===== config.mk =====
export PLATFORM = ihp-sg13g2
export DESIGN_NAME = wdt_reset_ctrl
export DESIGN_NICKNAME = d
export VERILOG_FILES = /design/src/rtl/wdt_pkg.sv /design/src/rtl/wdt_downcnt.sv /design/src/rtl/wdt_reset_ctrl.sv
export SDC_FILE = /design/constraint.sdc
export NUM_CORES = 1
export LEC_CHECK = 0
export ABC_AREA = 1
export ABC_CLOCK_PERIOD_IN_PS = 2200
export BUFFER_PORTS_ARGS = -buffer_cell sg13g2_buf_2
export CORE_MARGIN = 20
export CORE_UTILIZATION = 58
export DETAILED_ROUTE_END_ITERATION = 12
export MAX_ROUTING_LAYER = Metal4
export PLACE_DENSITY = 0.81
export SKIP_LAST_GASP = 1
export SYNTH_ARGS = -nofsm -noshare
export SYNTH_HDL_FRONTEND = slang
export SYNTH_SLANG_ARGS = --single-unit

===== constraint.sdc =====
create_clock -name clk -period 2.2 [get_ports clk]
set_clock_uncertainty 0.15 [all_clocks]
set_input_delay 0.11 -clock clk [delete_from_list [all_inputs] [get_ports clk]]
set_output_delay 0.11 -clock clk [all_outputs]
set_load 0.01 [all_outputs]

===== src/rtl/wdt_pkg.sv =====
// Shared watchdog definitions: FSM state encoding, default timing constants
// and small helpers, reused by the watchdog timer and its reset controller.
package wdt_pkg;

  localparam int unsigned CNT_W  = 16;
  localparam int unsigned TCNT_W = 8;

  localparam int unsigned DEF_GRACE_CYCLES   = 1024;
  localparam int unsigned DEF_RST_CYCLES     = 16;
  localparam int unsigned DEF_HOLDOFF_CYCLES = 64;

  typedef enum logic [1:0] {
    ST_IDLE    = 2'd0,
    ST_WARN    = 2'd1,
    ST_RESET   = 2'd2,
    ST_HOLDOFF = 2'd3
  } wdt_state_e;

  // Increment that sticks at all-ones instead of wrapping.
  function automatic logic [TCNT_W-1:0] sat_inc(input logic [TCNT_W-1:0] v);
    return (v == {TCNT_W{1'b1}}) ? v : v + TCNT_W'(1);
  endfunction

endpackage


===== src/rtl/wdt_downcnt.sv =====
// Loadable 16-bit down-counter shared by the timed watchdog states.
// Load wins over decrement; decrement stops at zero.
module wdt_downcnt
  import wdt_pkg::*;
(
  input  logic             clk,
  input  logic             rst,
  input  logic             i_load,
  input  logic [CNT_W-1:0] i_load_val,
  input  logic             i_dec,
  output logic             o_zero
);

  localparam logic [CNT_W-1:0] CNT_ONE = CNT_W'(1);

  logic [CNT_W-1:0] r_cnt;

  // NOTE: clocked state uses non-blocking assignments so every flop samples
  // the pre-edge values, independent of block ordering.
  always_ff @(posedge clk) begin
    if (rst) begin
      r_cnt <= '0;
    end else if (i_load) begin
      r_cnt <= i_load_val;
    end else if (i_dec && (r_cnt != '0)) begin
      r_cnt <= r_cnt - CNT_ONE;
    end
  end

  assign o_zero = (r_cnt == '0);

endmodule


===== src/rtl/wdt_reset_ctrl.sv =====
// Watchdog escalation controller: IDLE -> WARN (irq) -> RESET (sys_rst) ->
// HOLDOFF -> IDLE, with a sticky cause flag and saturating timeout count.
module wdt_reset_ctrl
  import wdt_pkg::*;
#(
  parameter int unsigned GRACE_CYCLES   = DEF_GRACE_CYCLES,
  parameter int unsigned RST_CYCLES     = DEF_RST_CYCLES,
  parameter int unsigned HOLDOFF_CYCLES = DEF_HOLDOFF_CYCLES
) (
  input  logic              clk,
  input  logic              rst,
  input  logic              wdt_pulse,
  input  logic              kick,
  input  logic              clr_cause,
  output logic              irq,
  output logic              sys_rst,
  output logic              wdt_clr,
  output logic              cause_wdt,
  output logic [TCNT_W-1:0] timeout_cnt,
  output logic [1:0]        state
);

  // Counter holds "cycles left minus one", so zero marks the last cycle of a phase.
  localparam logic [CNT_W-1:0] GRACE_LD   = CNT_W'(GRACE_CYCLES - 1);
  localparam logic [CNT_W-1:0] RST_LD     = CNT_W'(RST_CYCLES - 1);
  localparam logic [CNT_W-1:0] HOLDOFF_LD = CNT_W'(HOLDOFF_CYCLES - 1);

  wdt_state_e        r_state;
  logic              r_irq;
  logic              r_sys_rst;
  logic              r_wdt_clr;
  logic              r_cause_wdt;
  logic [TCNT_W-1:0] r_timeout_cnt;

  logic              w_zero;
  logic              w_load;
  logic              w_dec;
  logic [CNT_W-1:0]  w_load_val;
  logic              w_enter_reset;

  // Kick beats both a second pulse and grace expiry while warning.
  assign w_enter_reset = (r_state == ST_WARN) && !kick && (wdt_pulse || w_zero);

  always_comb begin
    // NOTE: every output of this block gets a default first, so no branch can
    // leave one unassigned and infer a latch.
    w_load     = 1'b0;
    w_dec      = 1'b0;
    w_load_val = '0;
    case (r_state)
      ST_IDLE: begin
        if (wdt_pulse) begin
          w_load     = 1'b1;
          w_load_val = GRACE_LD;
        end
      end
      ST_WARN: begin
        if (w_enter_reset) begin
          w_load     = 1'b1;
          w_load_val = RST_LD;
        end else if (!kick) begin
          w_dec = 1'b1;
        end
      end
      ST_RESET: begin
        if (w_zero) begin
          w_load     = 1'b1;
          w_load_val = HOLDOFF_LD;
        end else begin
          w_dec = 1'b1;
        end
      end
      ST_HOLDOFF: begin
        w_dec = 1'b1;
      end
    endcase
  end

  wdt_downcnt u_cnt (
    .clk        (clk),
    .rst        (rst),
    .i_load     (w_load),
    .i_load_val (w_load_val),
    .i_dec      (w_dec),
    .o_zero     (w_zero)
  );

  always_ff @(posedge clk) begin
    if (rst) begin
      r_state       <= ST_IDLE;
      r_irq         <= 1'b0;
      r_sys_rst     <= 1'b0;
      r_wdt_clr     <= 1'b0;
      r_cause_wdt   <= 1'b0;
      r_timeout_cnt <= '0;
    end else begin
      r_wdt_clr <= 1'b0;
      case (r_state)
        ST_IDLE: begin
          if (wdt_pulse) begin
            r_state <= ST_WARN;
            r_irq   <= 1'b1;
          end else if (kick) begin
            r_wdt_clr <= 1'b1;
          end
        end
        ST_WARN: begin
          if (kick) begin
            r_state   <= ST_IDLE;
            r_irq     <= 1'b0;
            r_wdt_clr <= 1'b1;
          end else if (w_enter_reset) begin
            r_state   <= ST_RESET;
            r_irq     <= 1'b0;
            r_sys_rst <= 1'b1;
            r_wdt_clr <= 1'b1;
          end
        end
        ST_RESET: begin
          if (w_zero) begin
            r_state   <= ST_HOLDOFF;
            r_sys_rst <= 1'b0;
          end
        end
        ST_HOLDOFF: begin
          if (kick) r_wdt_clr <= 1'b1;
          if (w_zero) r_state <= ST_IDLE;
        end
      endcase

      // A reset entry outranks a coincident clear: the event is still recorded.
      if (w_enter_reset) begin
        r_cause_wdt   <= 1'b1;
        r_timeout_cnt <= clr_cause ? TCNT_W'(1) : sat_inc(r_timeout_cnt);
      end else if (clr_cause) begin
        r_cause_wdt   <= 1'b0;
        r_timeout_cnt <= '0;
      end
    end
  end

  assign irq         = r_irq;
  assign sys_rst     = r_sys_rst;
  assign wdt_clr     = r_wdt_clr;
  assign cause_wdt   = r_cause_wdt;
  assign timeout_cnt = r_timeout_cnt;
  assign state       = r_state;

endmodule


==> results of run 1 <==
[cell usage after synthesis]
master	number
a21o_1	1
xnor2_1	5
nor2_1	23
a21oi_1	25
nor3_1	7
tiehi	1
nor3_2	3
nand2_1	42
nand4_1	2
dfrbpq_1	30
or2_1	2
nor2b_2	1
o21ai_1	5
nand3b_1	1
buf_4	1
nand2_2	3
nand3_1	25
xor2_1	2
nand2b_1	5
nor2b_1	4
a21oi_2	1
nor2_2	4
buf_1	2
inv_1	19
[worst reg2reg max path, stage by stage (launching register included)]
cell	delay, ns
dfrbpq_1	0.19
nor2_2	0.09
nand4_1	0.21
nor3_2	0.11
nand3_1	0.15
nor3_2	0.11
nand3_1	0.22
nand2_1	0.12
nand2_2	0.13
buf_1	0.15
nand2b_1	0.07
nand2_1	0.06
nor2b_1	0.06
nor2_1	0.04
[where the power goes]
part	internal, uW	switching (uW)
Sequential	880	46.1
Combinational	201	308
Clock	152	124
Total	1230	478
[what timing repair did]
item | CTS | global route
setup endpoints to repair | 0 | 1
setup buffers | 0 | 2
hold buffers | 3 | 0
endpoints found under the hold margin | 6 | 0
[sequential cells by signal, indices dropped and copies added, names as in the netlist]
name and flops:
cause_wdt 1, irq 1, state 2, sys_rst 1, timeout_cnt 8, u_cnt.r_cnt 16, wdt_clr 1
[logic make-up after synthesis]
logic type	Yosys count	share of synthesized area
compound gates	32	0.0983
xor+xnor	7	0.0334
buf+inv	22	0.0435
flops	30	0.483
other cells	1	0.00238
simple gates	122	0.340
[routing by layer]
layer,global-route usage,vias to the layer above,routed length (um)
Metal5,-,-,0
Metal1,-,830,-
Metal3,0.0949,24,2140
Metal4,0,0,94
Metal2,0.151,643,2770
[final cells by class]
cell class | count | area (um2)
clock buffer | 9 | 131
fill | 244 | 1250
multi-input combinational | 161 | 1440
inverter | 19 | 103
sequential | 30 | 1470
timing repair buffer | 31 | 285
tie | 30 | 218
clock inverter | 2 | 10.9
[metrics by stage]
stage | hold WS [ns] | power, uW | setup slack, ns
floorplan | 0.0181 | 1310 | 0.439
global placement | 0.112 | 1420 | 0.302
detailed placement | 0.114 | 1430 | 0.245
CTS | 0.119 | 1710 | 0.239
global route | 0.132 | 1820 | 0.0121
finish | 0.133 | 1710 | 0.225
[worst min-delay path by stage]
stage | endpoint | depth (start not counted) | startpoint | slack (ns)
after CTS | wdt_clr$_SDFF_PP0_ | 4 | wdt_pulse | 0.12
after global routing | wdt_clr$_SDFF_PP0_ | 4 | wdt_pulse | 0.13
final | u_cnt.r_cnt[15]$_SDFFE_PP0P_ | 2 | u_cnt.r_cnt[15]$_SDFFE_PP0P_ | 0.13
after floorplan | timeout_cnt[7]$_SDFFE_PP0P_ | 1 | clr_cause | 0.02
after detailed placement | timeout_cnt[7]$_SDFFE_PP0P_ | 2 | clr_cause | 0.11
after global placement | timeout_cnt[7]$_SDFFE_PP0P_ | 2 | clr_cause | 0.11
==> flow_summary.json, run 1 <==
{
  "layout_commonest_cell": "nand2_1",
  "r2r_start": "u_cnt.r_cnt[0]$_SDFFE_PP0P_",
  "post_route_cells_drive_above_1_share": 0.138,
  "grt_max_degree": 9,
  "rows": 18,
  "finalHoldViolCount": 0,
  "vdd_drop_max_mv": 3.89,
  "vias_per_cell": 5.31,
  "slew_viol_final": 0,
  "gr-total-overflow": 0,
  "yosys.area.top_type": "dfrbpq_1",
  "h-tree-depth": 3,
  "rsz0062_at_grt": "no",
  "drv_fanout": 0,
  "path_clk_slew_ns": 0.04,
  "clkSinkCount": 30,
  "period_share": 0.898,
  "cp.depth": 13,
  "die_y_um": 112,
  "powerDensity_nw_per_um2": 468,
  "path_delay_family": "simple AND/OR/NAND/NOR gates",
  "max_freq_ghz": 0.506,
  "min_path_type": "reg -> reg",
  "first_pass_iters": 4,
  "setup_viol": 0,
  "crit_path_top_delay_cell": "nand3_1",
  "wirelength_um": 5010,
  "path_cells": "nor2_2 > nand4_1 > nor3_2 > nand3_1 > nor3_2 > nand3_1 > nand2_1 > nand2_2 > buf_1 > nand2b_1 > nand2_1 > nor2b_1 > nor2_1",
  "cts_root_buffer": "buf_4",
  "r2r_cells": 13,
  "synth_top_area_frac": 0.483,
  "rrSetupSlack_ns": 0.22,
  "end_kind": "flop",
  "syn_area_per_cell_um2": 14.2,
  "worst_pin_slew_ns": 0.265,
  "tap_cells": 0,
  "maxCapViolCount": 0,
  "crit_end": "u_cnt.r_cnt[0]$_SDFFE_PP0P_",
  "final_nets": 287,
  "vias": 1497,
  "start_util": 0.621,
  "startpoint_type": "flop",
  "final_cell_mix": "nand2_1, dfrbpq_1, tiehi",
  "min_period_ns": 1.98,
  "boundaryPins": 19,
  "grt_pass1_wl_um": 8170,
  "cts_made_buffers": 9,
  "synth-seq-area-share": 0.483,
  "synth.cell_area_um2": 3040,
  "synth_warnings": 1,
  "cts_resized": 0,
  "cp_max_fo": 7,
  "placed_area_um2": 3450,
  "r2r_end": "u_cnt.r_cnt[0]$_SDFFE_PP0P_",
  "io_buffer_count": 18,
  "max_stage_delay_ns": 0.22,
  "synth_area_leaders": "dfrbpq_1, nand2_1, a21oi_1, nand3_1, nor2_1",
  "fin_util": 0.746,
  "ant_nets": 0,
  "dp_cells": 266,
  "cp_num_buf_inv": 1,
  "wl_per_cell_um": 17.8,
  "clockBufferDepth": 2,
  "arrival_ns": 1.93,
  "insertion_delay_ns": 0.22,
  "crit_type": "reg -> reg",
  "cts_tree": "built",
  "place_congestion": 0.606,
  "drt_iter0_markers": 55,
  "core_um2": 4900,
  "fin_tns_setup_ns": 0,
  "fin_cells": 282,
  "status": "completed",
  "antenna_found_initial": 0,
  "die_width_um": 112,
  "relSlewSlack": 0.894,
  "crit_start": "u_cnt.r_cnt[0]$_SDFFE_PP0P_",
  "grt_pass1_vias": 1492,
  "synth.distinct_cells": 24,
  "grt_util_all_layers": 0.0833,
  "syn_to_final_growth_pct": 20.0,
  "fin_area_um2": 3650,
  "ys_ff_latch": 30,
  "worst-endpoint-required_ns": 2.15,
  "dp_hpwl_um": 3790,
  "die-area_um2": 12600,
  "drc": 0,
  "n_antenna_cell": 0,
  "total_leakage_power_uw": 0.0931,
  "synth_cells": 214
}
No activity file was read; power rests on OpenSTA's default activity.
==> run 2: changes to the inputs <==
--- a/config.mk
+++ b/config.mk
@@ -7,12 +7,12 @@
 export LEC_CHECK = 0
 export ABC_AREA = 1
 export ABC_CLOCK_PERIOD_IN_PS = 2200
-export BUFFER_PORTS_ARGS = -buffer_cell sg13g2_buf_2
 export CORE_MARGIN = 20
-export CORE_UTILIZATION = 58
+export CORE_UTILIZATION = 60
 export DETAILED_ROUTE_END_ITERATION = 12
+export DONT_BUFFER_PORTS = 1
 export MAX_ROUTING_LAYER = Metal4
-export PLACE_DENSITY = 0.81
+export PLACE_DENSITY = 0.79
 export SKIP_LAST_GASP = 1
 export SYNTH_ARGS = -nofsm -noshare
 export SYNTH_HDL_FRONTEND = slang
==> run 2 against run 1 <==
Net effect: register-to-register slack got worse by 0.02 ns; critical path type unchanged; largest power group unchanged; critical path depth decreased by 1; non-clock buffer count decreased by 19; critical endpoint is now timeout_cnt[3]$_SDFFE_PP0P_; largest cell class unchanged; clock power about the same.
==> flow_summary.json, run 2 (synthesized netlist as in run 1, its figures left out) <==
{
  "vias_per_cell": 5.76,
  "min_path_type": "in -> reg",
  "placed_area_um2": 3260,
  "regArea_um2": 1470,
  "cp_num_buf_inv": 1,
  "vdd_drop_max_mv": 5.87,
  "first_pass_iters": 4,
  "relSlewSlack": 0.886,
  "total_leakage_power_uw": 0.0975,
  "powerDensity_nw_per_um2": 489,
  "grt_max_degree": 19,
  "cts_tree": "built",
  "wl_per_cell_um": 19.9,
  "insertion_delay_ns": 0.22,
  "cp.depth": 12,
  "cp_max_fo": 7,
  "final_nets": 268,
  "worst-endpoint-required_ns": 2.14,
  "multi_input_area_um2": 1440,
  "crit_path_top_delay_cell": "dfrbpq_1",
  "n_antenna_cell": 0,
  "h-tree-depth": 3,
  "slew_viol_final": 0,
  "gr-total-overflow": 0,
  "boundaryPins": 19,
  "vias": 1515,
  "syn_to_final_growth_pct": 14.6,
  "fin_area_um2": 3490,
  "max_freq_ghz": 0.502,
  "max_stage_delay_ns": 0.20,
  "period_share": 0.906,
  "grt_util_all_layers": 0.0886,
  "grt_pass1_vias": 1409,
  "path_cells": "nor2_2 > nand4_1 > nor3_2 > nand3_1 > nor3_2 > nand3_1 > buf_4 > nand2_1 > nand2_2 > nor2_2 > nand3_1 > a21oi_1",
  "largest_reg_flops": 16,
  "startpoint_type": "flop",
  "crit_end": "timeout_cnt[3]$_SDFFE_PP0P_",
  "post_route_cells_drive_above_1_share": 0.0837,
  "crit_start": "u_cnt.r_cnt[0]$_SDFFE_PP0P_",
  "tap_cells": 0,
  "worst_pin_slew_ns": 0.287,
  "clockBufferDepth": 2,
  "grt_pass1_wl_um": 8520,
  "cpMostUsedCell": "nand3_1",
  "fin_tns_setup_ns": 0,
  "path_clk_slew_ns": 0.04,
  "arrival_ns": 1.94,
  "r2r_cells": 12,
  "regMostFlops": "u_cnt.r_cnt",
  "ant_nets": 0,
  "place_congestion": 0.581,
  "min_period_ns": 1.99,
  "dp_hpwl_um": 3920,
  "crit_type": "reg -> reg",
  "wirelength_um": 5240,
  "drt_iter0_markers": 114,
  "finalHoldViolCount": 0,
  "drc": 0,
  "core_um2": 4830,
  "cts_made_buffers": 9,
  "layout_commonest_cell": "nand2_1",
  "end_kind": "flop",
  "fillers": 236,
  "clkSinkCount": 30,
  "antenna_found_initial": 0,
  "r2r_start": "u_cnt.r_cnt[0]$_SDFFE_PP0P_",
  "die_y_um": 111,
  "path_delay_family": "simple AND/OR/NAND/NOR gates",
  "rrSetupSlack_ns": 0.21,
  "die-area_um2": 12400,
  "status": "completed",
  "rows": 18,
  "cts_resized": 0,
  "final_cell_mix": "nand2_1, dfrbpq_1, tiehi",
  "start_util": 0.630,
  "io_buffer_count": 0,
  "setup_viol": 0,
  "drv_fanout": 0,
  "maxCapViolCount": 0,
  "cts_root_buffer": "buf_4",
  "rsz0062_at_grt": "no",
  "die_width_um": 111,
  "r2r_end": "timeout_cnt[3]$_SDFFE_PP0P_"
}
-- run 2: cell count changes in the layout (fill, tap and decap cells not counted) --
cell | before | now
buf_2 | 18 | 0
buf_1 | 10 | 8
buf_4 | 9 | 10
-- run 2: what timing repair did --
| action | 4_1_cts | 5_1_grt |
|---|---|---|
| hold buffers | 3 | 0 |
| setup buffers | 0 | 2 |
| endpoints found under the setup margin | 0 | 24 |
| endpoints found under the hold margin | 24 | 0 |
-- run 2: area by class of cell --
class / count / share of cell area
clock buffer: 9 / 0.0374
clock inverter: 2 / 0.00312
inverter: 19 / 0.0296
multi-input combinational: 161 / 0.411
sequential: 30 / 0.421
tie: 30 / 0.0624
timing repair buffer: 12 / 0.0348
-- run 2: worst min-delay path by stage --
| stage | startpoint | to | slack [ns] | cells after the start |
|---|---|---|---|---|
| after floorplan | clr_cause | timeout_cnt[7]$_SDFFE_PP0P_ | 0.02 | 1 |
| after global placement | rst | timeout_cnt[3]$_SDFFE_PP0P_ | 0.02 | 1 |
| after detailed placement | rst | timeout_cnt[2]$_SDFFE_PP0P_ | 0.02 | 1 |
| after CTS | wdt_pulse | u_cnt.r_cnt[6]$_SDFFE_PP0P_ | 0.04 | 4 |
| after global routing | wdt_pulse | u_cnt.r_cnt[6]$_SDFFE_PP0P_ | 0.06 | 4 |
| final | wdt_pulse | u_cnt.r_cnt[6]$_SDFFE_PP0P_ | 0.06 | 4 |
-- run 2: stage by stage --
stage	utilization	worst slack (ns)	cells	hold slack, ns	total power (uW)
floorplan	-	0.439	243	0.0181	1310
global placement	0.675	0.205	245	0.0213	1400
detailed placement	0.675	0.110	245	0.0204	1410
global route	0.722	0.0298	263	0.0599	1810
finish	0.722	0.207	263	0.0588	1710
CTS	0.714	0.0790	259	0.0430	1700
-- run 2: tightest hold or removal path: stages --
cell     delay, ns
nand3_1       0.10
nand2_1       0.08
nor2_1        0.06
nor2_1        0.04
-- run 2: layer usage --
metal   track usage  wire [um]  share of wire  up-vias
Metal5            -          0              0        -
Metal4      0.00157        233          0.044        0
Metal3       0.0829       1970           0.38       46
Metal2        0.183       3040           0.58      677
Metal1            -          -              -      792
-- run 2: where the power goes --
group / internal, uW / switching (uW)
logic: 186 / 307
clock network: 152 / 125
registers: 880 / 55.9
==> run 3: changes to the inputs <==
--- a/config.mk
+++ b/config.mk
@@ -8,11 +8,10 @@
 export ABC_AREA = 1
 export ABC_CLOCK_PERIOD_IN_PS = 2200
 export CORE_MARGIN = 20
-export CORE_UTILIZATION = 60
+export CORE_UTILIZATION = 39
 export DETAILED_ROUTE_END_ITERATION = 12
 export DONT_BUFFER_PORTS = 1
 export MAX_ROUTING_LAYER = Metal4
-export PLACE_DENSITY = 0.79
 export SKIP_LAST_GASP = 1
 export SYNTH_ARGS = -nofsm -noshare
 export SYNTH_HDL_FRONTEND = slang
==> run 3 against run 2 <==
Net effect: sequential cell count unchanged; cell count unchanged; register-to-register slack worse by 0.03 ns; clock-buffer cell count unchanged; worst setup slack worse by 0.026 ns; critical endpoint is now u_cnt.r_cnt[0]$_SDFFE_PP0P_; highest routed layer unchanged.
==> flow_summary.json, run 3 (synthesized netlist as in run 1, its figures left out) <==
{
  "final_cell_mix": "nand2_1, dfrbpq_1, tiehi",
  "arrival_ns": 1.98,
  "antenna_found_initial": 0,
  "period_share": 0.918,
  "post_route_cells_drive_above_1_share": 0.0837,
  "total_leakage_power_uw": 0.247,
  "min_path_type": "in -> reg",
  "largest_reg_flops": 16,
  "max_freq_ghz": 0.495,
  "status": "completed",
  "start_util": 0.417,
  "fin_tns_setup_ns": 0,
  "regMostFlops": "u_cnt.r_cnt",
  "boundaryPins": 19,
  "startpoint_type": "flop",
  "wirelength_um": 5210,
  "hold_slack_ns": 0.0419,
  "wl_per_cell_um": 19.8,
  "cp_max_fo": 6,
  "die_y_um": 128,
  "end_kind": "flop",
  "die-area_um2": 16500,
  "worst-endpoint-required_ns": 2.16,
  "clockBufferDepth": 2,
  "syn_to_final_growth_pct": 14.4,
  "finalHoldViolCount": 0,
  "vias_per_cell": 5.51,
  "grt_pass1_wl_um": 8320,
  "n_antenna_cell": 0,
  "grt_max_degree": 19,
  "fillers": 455,
  "setup_viol": 0,
  "io_buffer_count": 0,
  "grt_util_all_layers": 0.0662,
  "drv_fanout": 0,
  "h-tree-depth": 3,
  "crit_type": "reg -> reg",
  "cts_root_buffer": "buf_4",
  "rsz0062_at_grt": "no",
  "min_period_ns": 2.02,
  "final_nets": 268,
  "insertion_delay_ns": 0.23,
  "grt_pass1_vias": 1418,
  "place_congestion": 0.574,
  "cts_tree": "built",
  "powerDensity_nw_per_um2": 489,
  "drc": 0,
  "vdd_drop_max_mv": 3.87,
  "slew_viol_final": 0,
  "clkSinkCount": 30,
  "rrSetupSlack_ns": 0.18,
  "cts_resized": 0,
  "first_pass_iters": 4,
  "drt_iter0_markers": 58,
  "maxCapViolCount": 0,
  "dp_hpwl_um": 3980,
  "fin_util": 0.477,
  "worst_pin_slew_ns": 0.255,
  "rows": 22,
  "cts_made_buffers": 9,
  "ant_nets": 0,
  "tap_cells": 0,
  "die_width_um": 128,
  "core_um2": 7300,
  "relSlewSlack": 0.898,
  "vias": 1450,
  "path_clk_slew_ns": 0.04,
  "layout_commonest_cell": "nand2_1",
  "gr-total-overflow": 0,
  "postCtsSetupBuffers": 0
}
[run 3: area by class of cell]
| cell class | instances | area (um2) | area share |
|---|---|---|---|
| clock buffer | 9 | 131 | 0.0375 |
| inverter | 19 | 103 | 0.0297 |
| multi-input combinational | 161 | 1440 | 0.412 |
| tie | 30 | 218 | 0.0625 |
| clock inverter | 2 | 10.9 | 0.00312 |
| timing repair buffer | 12 | 116 | 0.0333 |
| sequential | 30 | 1470 | 0.422 |
[run 3: report_power, final]
group / total, uW / internal, uW / switching (uW)
Combinational: 483 / 182 / 301
Sequential: 937 / 880 / 57.4
Clock: 285 / 152 / 132
[run 3: per-stage QoR]
step | cells | instance area, um2 | total power [uW] | setup slack, ns
finish | 263 | 3480 | 1700 | 0.180
global route | 263 | 3480 | 1810 | 0.0312
CTS | 261 | 3470 | 1720 | 0.201
detailed placement | 247 | 3280 | 1420 | 0.234
global placement | 247 | 3280 | 1420 | 0.296
floorplan | 243 | 3260 | 1310 | 0.439
[run 3: routing by layer]
| metal | GRT usage | up-vias | part of all wire | routed length [um] |
|---|---|---|---|---|
| Metal2 | 0.114 | 623 | 0.53 | 2760 |
| Metal5 | - | - | 0 | 0 |
| Metal1 | - | 797 | - | - |
| Metal4 | 0 | 0 | 0.029 | 152 |
| Metal3 | 0.0805 | 30 | 0.44 | 2300 |
[run 3: critical path, cell delays in order (launching register included)]
cell and delay [ns]:
dfrbpq_1 0.20, nor2_2 0.09, nand4_1 0.23, nor3_2 0.12
nand3_1 0.16, nor3_2 0.11, nand3_1 0.22, nand2_1 0.12
nand2_2 0.14, buf_1 0.15, nand2b_1 0.07, nand2_1 0.05
nor2b_1 0.07, nor2_1 0.04
[run 3: what timing repair did]
action / 4_1_cts / 5_1_grt
endpoints found under the hold margin: 24 / 0
hold buffers: 3 / 0
endpoints found under the setup margin: 0 / 0
[run 3: worst paths after layout]
check,start,end,cells past startpoint
setup / recovery,u_cnt.r_cnt[0]$_SDFFE_PP0P_,u_cnt.r_cnt[0]$_SDFFE_PP0P_,13
hold / removal,wdt_pulse,u_cnt.r_cnt[9]$_SDFFE_PP0P_,4
setup reg to reg,u_cnt.r_cnt[0]$_SDFFE_PP0P_,u_cnt.r_cnt[0]$_SDFFE_PP0P_,13
hold reg to reg,u_cnt.r_cnt[15]$_SDFFE_PP0P_,u_cnt.r_cnt[15]$_SDFFE_PP0P_,2
